[src/rtl/mul_seq_pkg.sv]
`default_nettype none
// ============================================================================
// Module  : mul_seq_pkg
// Purpose : Shared constants for the sequential shift-add multiplier:
//           default operand width, FSM state encodings and the counter
//           width helper.
// Ports   : none (package)
// Revision: 1.0 - initial release
// ============================================================================
package mul_seq_pkg;

  localparam int XLEN_DEF = 32;

  // FSM state encodings
  localparam logic [1:0] S_IDLE = 2'd0;
  localparam logic [1:0] S_BUSY = 2'd1;
  localparam logic [1:0] S_DONE = 2'd2;

  // One extra bit so the counter can hold the value XLEN without wrapping.
  function automatic int cnt_width(input int xlen);
    return $clog2(xlen) + 1;
  endfunction

  localparam int CNT_W_DEF = cnt_width(XLEN_DEF);

endpackage
`default_nettype wire

[src/rtl/mul_seq_dp.sv]
`default_nettype none
// ============================================================================
// Module  : mul_seq_dp
// Purpose : Shift-add datapath: multiplicand, multiplier and accumulator
//           registers plus the accumulating adder.
// Ports   : clk_i, rst_i (async, active-low)
//           load_i          - capture a_i/b_i, clear accumulator
//           step_i          - perform one shift-add iteration
//           a_i, b_i        - operands
//           acc_o           - accumulator (product once finished)
//           mplier_done_o   - multiplier becomes zero after this step
// Revision: 1.0 - initial release
// ============================================================================
module mul_seq_dp
  import mul_seq_pkg::*;
#(
  parameter int XLEN = XLEN_DEF
) (
  input  logic            clk_i,
  input  logic            rst_i,
  input  logic            load_i,
  input  logic            step_i,
  input  logic [XLEN-1:0] a_i,
  input  logic [XLEN-1:0] b_i,
  output logic [XLEN-1:0] acc_o,
  output logic            mplier_done_o
);

  logic [XLEN-1:0] mcand_q, mcand_d;
  logic [XLEN-1:0] mplier_q, mplier_d;
  logic [XLEN-1:0] acc_q, acc_d;

  always_comb begin
    mcand_d  = mcand_q;
    mplier_d = mplier_q;
    acc_d    = acc_q;
    if (load_i) begin
      mcand_d  = a_i;
      mplier_d = b_i;
      acc_d    = '0;
    end else if (step_i) begin
      // Adder wraps modulo 2^XLEN; only the low product bits are kept.
      acc_d    = acc_q + (mplier_q[0] ? mcand_q : '0);
      mcand_d  = mcand_q << 1;
      mplier_d = mplier_q >> 1;
    end
  end

  always_ff @(posedge clk_i or negedge rst_i) begin
    if (!rst_i) begin
      mcand_q  <= '0;
      mplier_q <= '0;
      acc_q    <= '0;
    end else begin
      mcand_q  <= mcand_d;
      mplier_q <= mplier_d;
      acc_q    <= acc_d;
    end
  end

  assign acc_o = acc_q;
  // Early-out: the multiplier after the current shift has no set bits left.
  assign mplier_done_o = (mplier_q[XLEN-1:1] == '0);

endmodule
`default_nettype wire

[src/rtl/mul_seq.sv]
`default_nettype none
// ============================================================================
// Module  : mul_seq
// Purpose : Sequential unsigned multiplier (low XLEN bits) with valid/ready
//           request and response handshakes, early-out and pipeline flush.
// Ports   : clk_i, rst_i (async, active-low)
//           req_valid_i / req_ready_o - request handshake, operands a_i, b_i
//           rsp_valid_o / rsp_ready_i - response handshake, product result_o
//           flush_i                   - abort, returns to IDLE next edge
//           busy_o                    - FSM not idle (pipeline stall)
// Revision: 1.0 - initial release
// ============================================================================
module mul_seq
  import mul_seq_pkg::*;
#(
  parameter int XLEN = XLEN_DEF
) (
  input  logic            clk_i,
  input  logic            rst_i,
  input  logic            req_valid_i,
  output logic            req_ready_o,
  input  logic [XLEN-1:0] a_i,
  input  logic [XLEN-1:0] b_i,
  input  logic            flush_i,
  output logic            rsp_valid_o,
  input  logic            rsp_ready_i,
  output logic [XLEN-1:0] result_o,
  output logic            busy_o
);

  localparam int CNT_W = cnt_width(XLEN);
  localparam logic [CNT_W-1:0] c_CNT_MAX = CNT_W'(XLEN);
  localparam logic [CNT_W-1:0] c_CNT_ONE = CNT_W'(1);

  logic [1:0]       state_q, state_d;
  logic [CNT_W-1:0] cnt_q, cnt_d;
  logic [CNT_W-1:0] w_cnt_inc;
  logic             w_load;
  logic             w_step;
  logic             w_mplier_done;
  logic [XLEN-1:0]  w_acc;

  assign w_cnt_inc = cnt_q + c_CNT_ONE;

  always_comb begin
    state_d = state_q;
    cnt_d   = cnt_q;
    w_load  = 1'b0;
    w_step  = 1'b0;
    // Flush wins over accept, iteration and response handshake.
    if (flush_i) begin
      state_d = S_IDLE;
    end else begin
      case (state_q)
        S_IDLE: begin
          if (req_valid_i) begin
            w_load  = 1'b1;
            cnt_d   = '0;
            state_d = S_BUSY;
          end
        end
        S_BUSY: begin
          w_step = 1'b1;
          cnt_d  = w_cnt_inc;
          if (w_mplier_done || (w_cnt_inc == c_CNT_MAX)) begin
            state_d = S_DONE;
          end
        end
        S_DONE: begin
          if (rsp_ready_i) begin
            state_d = S_IDLE;
          end
        end
        default: state_d = S_IDLE;
      endcase
    end
  end

  always_ff @(posedge clk_i or negedge rst_i) begin
    if (!rst_i) begin
      state_q <= S_IDLE;
      cnt_q   <= '0;
    end else begin
      state_q <= state_d;
      cnt_q   <= cnt_d;
    end
  end

  mul_seq_dp #(
    .XLEN (XLEN)
  ) u_dp (
    .clk_i         (clk_i),
    .rst_i         (rst_i),
    .load_i        (w_load),
    .step_i        (w_step),
    .a_i           (a_i),
    .b_i           (b_i),
    .acc_o         (w_acc),
    .mplier_done_o (w_mplier_done)
  );

  assign req_ready_o = (state_q == S_IDLE);
  assign rsp_valid_o = (state_q == S_DONE);
  assign busy_o      = (state_q != S_IDLE);
  assign result_o    = (state_q == S_DONE) ? w_acc : '0;

endmodule
`default_nettype wire
[config.mk]
export PLATFORM = ihp-sg13g2
export DESIGN_NAME = mul_seq
export DESIGN_NICKNAME = d
export VERILOG_FILES = /design/src/rtl/mul_seq_pkg.sv /design/src/rtl/mul_seq_dp.sv /design/src/rtl/mul_seq.sv
export SDC_FILE = /design/constraint.sdc
export NUM_CORES = 1
export LEC_CHECK = 0
export ABC_AREA = 1
export BUFFER_PORTS_ARGS = -buffer_cell sg13g2_buf_2
export CAP_MARGIN = 40
export CORE_MARGIN = 35
export CORE_UTILIZATION = 53
export CTS_BUF_LIST = sg13g2_buf_8
export DETAILED_ROUTE_END_ITERATION = 7
export GPL_TIMING_DRIVEN = 0
export MAX_ROUTING_LAYER = Metal4
export PLACE_DENSITY = 0.79
export SETUP_SLACK_MARGIN = 0.05
export SLEW_MARGIN = 20
export SYNTH_ARGS = -nofsm -noshare
export SYNTH_HDL_FRONTEND = slang
export SYNTH_HIERARCHICAL = 1
export SYNTH_SLANG_ARGS = --single-unit
[constraint.sdc]
create_clock -name clk_i -period 2.1 [get_ports clk_i]
set_input_delay 0.21 -clock clk_i [delete_from_list [all_inputs] [get_ports clk_i]]
set_output_delay 0.21 -clock clk_i [all_outputs]
set_load 0.005 [all_outputs]
# Word-level counts from Yosys, hierarchy flattened
# Cells that the tools add are included.
# totals
out_inout_bits	35
regBits	104
wordCells	43
in_bits	69
# op_classes
n_eq_ne	7
mux	20
add_sub_neg	2
n_bitwise	1
reduce_logical	8
# op_table
op	count
32-bit 2-to-1 mux	8
32-bit adder	1
31-bit zero test	1
6-bit one-hot mux with 2 select lines	1
2-bit 2-to-1 mux	4
6-bit by 1-bit adder with 6-bit output, second input constant	1
6-bit == test, second input constant	1
6-bit 2-to-1 mux	1
3-bit by 2-bit inequality test with 1-bit output, second input constant	2
2-bit one-hot mux with 3 select lines	1
3-bit AND reduction	2
2-bit nonzero test	3
1-bit 2-to-1 mux	5
3-bit inequality test, second input constant	1
2-bit by 1-bit == test with 1-bit output, second input constant	1
2-bit == test, second input constant	1
2-bit zero test	1
2-bit inequality test, second input constant	1
1-bit logical OR	1
1-bit inverter	1

# Depth between registers and ports, before layout
# Gate-level depths: netlist of the first run.
# logic_depth
ltp_word	6
depth_mapped	34
depth_no_buf	33

# By module
# Netlist of the first run, hierarchy kept.
# modules_own_cells
module	area_each_um2	n_inst	cells_per_inst	seq_area_each_um2
mul_seq_dp	10059.7	1	719	4702.9
mul_seq	1110.4	1	91	391.9

# Least setup slack after synthesis of the first run
# No wires, ideal clock.
# synth_path
path_type	reg2reg
startpoint	reg u_dp.mplier_q[0]
endpoint	reg u_dp.acc_q[30] (netlist: u_dp/acc_o[30])
stages_incl_launch_ff	34
setup_slack_ns	-0.203
setup_ns	0.119
n_path_buf	0
t_arrival_ns	2.184
required_ns	1.981
period_less_slack_ns	2.303
path_cell_list	dfrbpq_1 -> nand3_1 -> o21ai_1 -> nand2_2 -> nand3_1 -> nand3_1 -> nand2_2 -> nand3_1 -> nand2_2 -> nand3_1 -> nand2_2 -> nand3_1 -> nand2_1 -> nand2_1 -> nand2_2 -> nand2_2 -> nand2_2 -> nand2_1 -> nand2_2 -> nand2_2 -> nand2_2 -> nand2_1 -> nand2_2 -> nand2_1 -> nand2_2 -> nand2_2 -> nand2_1 -> nand2_2 -> nand2_2 -> nand2_2 -> nand2_1 -> nand2_1 -> nand3_1 -> nand2_1
# synth_via
elab_chain_len	4
# synth_lines
item	line	source
start: declaration	mul_seq_dp.sv:30	logic [XLEN-1:0] mplier_q, mplier_d;
start signal: assignment	mul_seq_dp.sv:56	mplier_q <= mplier_d;
32-bit 2-to-1 mux	mul_seq_dp.sv:43	acc_d = acc_q + (mplier_q[0] ? mcand_q : '0);
32-bit adder	mul_seq_dp.sv:43	
32-bit 2-to-1 mux	mul_seq_dp.sv:41	end else if (step_i) begin
32-bit 2-to-1 mux	mul_seq_dp.sv:37	if (load_i) begin
end signal: assignment	mul_seq_dp.sv:53	acc_q <= '0;
end signal: assignment	mul_seq_dp.sv:57	acc_q <= acc_d;
end: declaration	mul_seq_dp.sv:31	logic [XLEN-1:0] acc_q, acc_d;
# Every way passes these cells. The select of a mux whose other input is x is not followed.
# A chain may end at the register's enable or synchronous reset.

# Final worst setup path of the first run
# Ends and elaborated chain as after synthesis.

==> metrics.md, run 1 <==
| Metric | Value |
|---|---|
| Top cell type's share of synthesized area | `45.6%` |
| Pre-antenna DRT Iters | `4` |
| Seq/Total Area, Yosys | `45.6%` |
| DP Worst Slack | `-730 ps` |
| Root Buffer | `buf_8` |
| Number of global-route vias before repair | `7149` |
| Worst min-delay path class | `in2reg` |
| Critical path buffers and inverters | `4` |
| Max-slew headroom | `87.0%` |
| TritonCTS Buffers | `17` |
| Clk Latency, worst-skew pair | `240 ps` |
| # Taps | `0` |
| Syn Inst Count | `810` |
| Clock Skews | `6.60 ps` |
| Critical-path top delay cell | `dfrbpq_2` |
| Worst path required time | `2210 ps` |
| Number of max-cap violations | `0` |
| CTS Sinks | `104` |
| Die area | `46300 µm²` |
| Peak VDD IR | `11000 µV` |
| Yosys reg bits | `104` |
| Core area | `20300 µm²` |
| Crit path kind | `reg2reg` |
| Worst-path clk slew | `30 ps` |
| First-pass GRT wire length | `51300 µm` |
| Routed WL per cell | `30.4 µm` |
| Setup slack after layout | `-736 ps` |
| Leading cell type in the layout, fill and taps excluded | `buf_1` |
| Die span in x | `215 µm` |
| Failing checks | `max-fanout violations, negative setup slack` |
| Post-synth top area cell | `dfrbpq_1` |
| Min cycle time layout | `2840 ps` |
| Max Buffers Root-to-Sink | `2` |
| GRT Util Overall | `13.7%` |
| 1st-iter DRT viols | `680` |
| RSZ-0062 raised after global routing | `true` |
| Global route total overflow | `0` |
| CP arrival | `2950 ps` |
| Max-fanout violation count | `1` |
| Net Count, Synth | `879` |
| Final Cell Area | `14000 µm²` |
| Final core occ | `69.3%` |
| Gp weighted congestion | `0.656` |
| Initial Util | `55.1%` |
| Pins Over Slew Limit | `0` |
| Drt via density | `6.36` |
| Top cells by area, synth | `dfrbpq_1 46%, o21ai_1 7.3%, nand2_1 6.9%, inv_1 5.9%, a21oi_1 3.8%` |
| Avg Synthesized Cell Area | `13.8 µm²` |
| Worst Tran Pin Value | `326 ps` |
| Synth cell types | `28` |
| Antenna violations before repair | `0` |
| Fmax | `0.353 GHz` |
| # IOs | `104` |
| Crit-path leading delay family | `simple AND/OR/NAND/NOR gates` |
| Crit-path max cell delay | `210 ps` |
| Detail Route Antenna Nets | `0` |
| H-tree Lvls | `4` |
| P per Cell Area | `569 nW/µm²` |
| Total Wirelength | `33500 µm` |
| Final layout net count | `1166` |
| Crit path launch type | `flip-flop` |
| Synthesis Warnings | `4` |
| CP dominant cell by count | `nand2_2` |
| DRC | `0` |
| Dpl cell area | `12500 µm²` |
| N_diodes | `0` |
| Hpwl dp | `22200 µm` |
| Outcome | `complete, but fails checks` |
| Via count | `7018` |
| CTS tree | `built` |
| Pleak | `481 nW` |
| Mapped Area | `11200 µm²` |
| Final Hold Fails | `0` |
| Total power | `8.00 mW` |
| Area grow syn2layout | `25.8%` |
| Crit. End Element | `flip-flop` |
| Worst-path maximum fanout | `5` |
| Chip height | `215 µm` |
| Most frequent cells in the layout | `166 x buf_1, 128 x inv_1, 124 x buf_2` |
| Period utilization | `135%` |
| Setup violators final | `20` |
| Rows | `37` |
| Pin count of the biggest net entering global routing | `17` |
| Share of cells above drive strength 1 | `20.1%` |
| PortBufs | `103` |
==> what timing repair did <==
item,CTS,global route
gates resized for setup,15,47
setup endpoints to repair,18,61
setup buffers,203,30
hold buffers,0,0
pin swaps,9,12
hold endpoints to repair,0,0
gates cloned,0,0
==> worst register-to-register path: cells and delay by family, from the launching register on <==
family                 cells  stage delay (ps)
AO/OA/AOI/OAI              1              130
buffers and inverters      4              360
flip-flops                 1              210
AND/OR/NAND/NOR           31             2040
==> flip-flops by register name (all words and copies together), names as in the netlist <==
signal / cells
u_dp/mcand_q: 32
cnt_q: 6
u_dp/mplier_q: 32
state_q: 2
u_dp/acc_o: 32
==> final timing paths <==
path / to / slack (ps) / cells after the start / start
hold / removal: u_dp/mcand_q[0]$_DFFE_PN0P_ / 150 / 3 / a_i[0]
setup / recovery: u_dp/acc_o[30]$_DFFE_PN0P_ / -740 / 36 / u_dp/mplier_q[0]$_DFFE_PN0P_
hold reg to reg: u_dp/acc_o[22]$_DFFE_PN0P_ / 300 / 2 / u_dp/acc_o[22]$_DFFE_PN0P_
min in group asynchronous: u_dp/mplier_q[31]$_DFFE_PN0P_ / 460 / 3 / rst_i
max in group asynchronous: u_dp/mplier_q[8]$_DFFE_PN0P_ / 1040 / 5 / rst_i
setup reg to reg: u_dp/acc_o[30]$_DFFE_PN0P_ / -740 / 36 / u_dp/mplier_q[0]$_DFFE_PN0P_
==> cells by family after synthesis <==
group	synth area share [%]
DFF	45.6
buffers and inverters	9.19
xor gates and xnor gates	2.34
and+or+nand+nor	26.5
AOI/OAI and AO/OA	16.3
==> synth_stat cells, drive strengths merged <==
| cell | count |
|---|---|
| dfrbpq | 104 |
| a21oi | 47 |
| a22oi | 30 |
| and2 | 4 |
| nand3 | 42 |
| nand2b | 14 |
| xor2 | 9 |
| nand2 | 140 |
| nor2b | 38 |
| nor2 | 59 |
| nor3 | 24 |
| xnor2 | 9 |
| and3 | 6 |
| buf | 36 |
| a21o | 2 |
| nand4 | 3 |
| a221oi | 16 |
| nor4 | 7 |
| inv | 124 |
| o21ai | 90 |
| nand3b | 6 |
==> metrics by stage <==
| stage | setup TNS, ps | instances | hold WS, ps |
|---|---|---|---|
| 2_1_floorplan | -691 | 810 | 268 |
| 3_3_place_gp | -3050 | 913 | 277 |
| 3_5_place_dp | -6740 | 968 | 286 |
| 4_1_cts | -4860 | 1178 | 129 |
| 5_1_grt | -12800 | 1103 | 119 |
| 6_report | -9150 | 1103 | 146 |
==> report_power, final <==
group          total [mW]  switching (mW)  internal (mW)
clock network        1.13           0.526          0.603
registers            4.19           0.416           3.77
logic                2.68            1.57           1.11
total                8.00            2.51           5.48
==> area by class of cell <==
class | instances | area, µm²
clock buffers | 17 | 401
clock inverters | 8 | 43.5
fillers | 982 | 6230
flip-flops and latches | 104 | 5100
multi-input cells | 546 | 5150
inverters | 124 | 686
repair buffers | 268 | 2330
plain buffers | 36 | 343
==> per-layer routing <==
metal	GRT usage (%)	vias to the layer above	wire (µm)	part of all wire, %
Metal1	-	3333	-	-
Metal2	24.0	3171	15400	46
Metal3	14.6	514	14200	42
Metal4	2.23	0	3880	12
Metal5	-	-	0	0
Note: power is estimated with default switching activity, not from simulation.
==> run 2, diff against run 1 <==
--- a/config.mk
+++ b/config.mk
@@ -8,7 +8,7 @@
 export ABC_AREA = 1
 export BUFFER_PORTS_ARGS = -buffer_cell sg13g2_buf_2
 export CAP_MARGIN = 40
-export CORE_MARGIN = 35
+export CORE_MARGIN = 22
 export CORE_UTILIZATION = 53
 export CTS_BUF_LIST = sg13g2_buf_8
 export DETAILED_ROUTE_END_ITERATION = 7
==> run 2 against run 1 <==
The flow still finishes with violations (max-fanout violations, negative setup slack); first-iteration DRC count decreased by 30%; non-clock buffer count decreased by 17; core utilization decreased by 3.0 points; critical path depth decreased by 2; count of clock-buffer cells in the layout unchanged; largest power group unchanged.
==> metrics.md, run 2 (same netlist as run 1, synthesis figures left out) <==
| Metric | Value |
|---|---|
| Outcome | `complete, but fails checks` |
| Failing checks | `max-fanout violations, negative setup slack` |
| Die area | `35800 µm²` |
| Number of global-route vias before repair | `6473` |
| N_diodes | `0` |
| Worst-path clk slew | `40 ps` |
| RSZ-0062 raised after global routing | `true` |
| Die span in x | `189 µm` |
| Global route total overflow | `0` |
| Max-fanout violation count | `1` |
| Period utilization | `134%` |
| CP arrival | `2930 ps` |
| Leading cell type in the layout, fill and taps excluded | `buf_1` |
| Max Buffers Root-to-Sink | `2` |
| CTS Sinks | `104` |
| Most frequent cells in the layout | `156 x buf_1, 127 x inv_1, 123 x buf_2` |
| CP dominant cell by count | `buf_1` |
| Hold Path Cell Cnt | `3` |
| DP Worst Slack | `-794 ps` |
| Core area | `20800 µm²` |
| R2r worst-path depth | `34` |
| Pre-antenna DRT Iters | `4` |
| TNS Setup | `-6170 ps` |
| Pleak | `516 nW` |
| 1st-iter DRT viols | `474` |
| Rows | `38` |
| Setup violators final | `17` |
| Crit-path max cell delay | `210 ps` |
| Gp weighted congestion | `0.680` |
| Crit. End Element | `flip-flop` |
| Worst min-delay path class | `in2reg` |
| Root Buffer | `buf_8` |
| Area grow syn2layout | `23.6%` |
| Setup slack after layout | `-718 ps` |
| Crit path launch type | `flip-flop` |
| R2R Setup Slk | `-720 ps` |
| Initial Util | `53.7%` |
| Final Hold Fails | `0` |
| # IOs | `104` |
| Final layout net count | `1149` |
| H-tree Lvls | `4` |
| Detail Route Antenna Nets | `0` |
| Max-slew headroom | `89.8%` |
| Worst Tran Pin Value | `256 ps` |
| Pins Over Slew Limit | `0` |
| Routed WL per cell | `25.5 µm` |
| P per Cell Area | `554 nW/µm²` |
| GRT Util Overall | `14.4%` |
| Fin Hold WS | `149 ps` |
| Crit path kind | `reg2reg` |
| Clk Latency, worst-skew pair | `230 ps` |
| DRC | `0` |
| Worst-path maximum fanout | `5` |
| Drt via density | `5.92` |
| Total Wirelength | `27700 µm` |
| Chip height | `189 µm` |
| Via count | `6427` |
| TritonCTS Buffers | `17` |
| PortBufs | `103` |
| First-pass GRT wire length | `42700 µm` |
| Worst path required time | `2210 ps` |
| # Taps | `0` |
| Layout fillers | `1075` |
| CTS tree | `built` |
| Critical-path top delay cell | `dfrbpq_2` |
| Post-cts hold buffer count | `0` |
| Antenna violations before repair | `0` |
| Peak VDD IR | `15500 µV` |
| Final core occ | `66.3%` |
| Fmax | `0.355 GHz` |
| Hpwl dp | `20400 µm` |
| Min cycle time layout | `2820 ps` |
| Share of cells above drive strength 1 | `19.2%` |
| Number of max-cap violations | `0` |
| Pin count of the biggest net entering global routing | `17` |
| Clock Skews | `5.31 ps` |
==> run 2: cell types whose count changed in the layout (fill, tap and decap cells not counted), moves of 3 or more <==
cell     change
a21oi_2      -4
a21oi_1      +4
nand2_2      -3
buf_8        -5
buf_1       -10
nand2_1      +3
==> run 2: power by group <==
| group | switching [mW] | total (mW) | internal (mW) |
|---|---|---|---|
| Sequential | 0.392 | 4.17 | 3.77 |
| Clock | 0.505 | 1.11 | 0.602 |
| Combinational | 1.37 | 2.38 | 1.01 |
| Total | 2.27 | 7.65 | 5.38 |
==> run 2: final cells by class <==
type,instances,area (µm²),area share [%]
Sequential cell,104,5100,36.9
Clock inverter,8,43.5,0.315
Clock buffer,17,401,2.90
Buffer,36,343,2.48
Inverter,124,688,4.98
Timing Repair Buffer,251,2120,15.3
Multi-Input combinational cell,546,5120,37.1
==> run 2: final timing paths <==
| check | startpoint | end |
|---|---|---|
| worst max-delay path | u_dp/mplier_q[0]$_DFFE_PN0P_ | u_dp/acc_o[8]$_DFFE_PN0P_ |
| worst min-delay path | b_i[31] | u_dp/mplier_q[31]$_DFFE_PN0P_ |
| max in group asynchronous | rst_i | u_dp/mcand_q[13]$_DFFE_PN0P_ |
| min in group asynchronous | rst_i | u_dp/mplier_q[0]$_DFFE_PN0P_ |
| worst min register to register | u_dp/acc_o[21]$_DFFE_PN0P_ | u_dp/acc_o[21]$_DFFE_PN0P_ |
| worst max register to register | u_dp/mplier_q[0]$_DFFE_PN0P_ | u_dp/acc_o[8]$_DFFE_PN0P_ |
==> run 2: what timing repair did <==
| item | in CTS | in global routing |
|---|---|---|
| hold endpoints to repair | 0 | 0 |
| resized for setup | 16 | 26 |
| pin swaps | 11 | 9 |
| gates cloned | 0 | 0 |
| setup buffers | 102 | 43 |
| endpoints found under the setup margin | 19 | 48 |
==> run 2: layer usage <==
layer	global-route usage [%]	routed length [µm]	share of wire, %
Metal2	25.3	13700	49
Metal4	0.939	1670	6.1
Metal5	-	0	0
Metal3	16.4	12300	45
==> run 2: metrics by stage <==
stage	std cells	area, µm²	power (mW)
3_3_place_gp	913	12100	6.16
6_report	1086	13800	7.65
4_1_cts	1072	13600	7.54
3_5_place_dp	965	12500	6.32
5_1_grt	1086	13800	8.05
2_1_floorplan	810	11200	5.67
==> run 2: critical path: cells and delay by family, from the launching register on <==
kind	cells	cell delay (ps)
AO/OA/AOI/OAI	2	150
flip-flops	1	210
buffers and inverters	23	1630
AND/OR/NAND/NOR	9	710
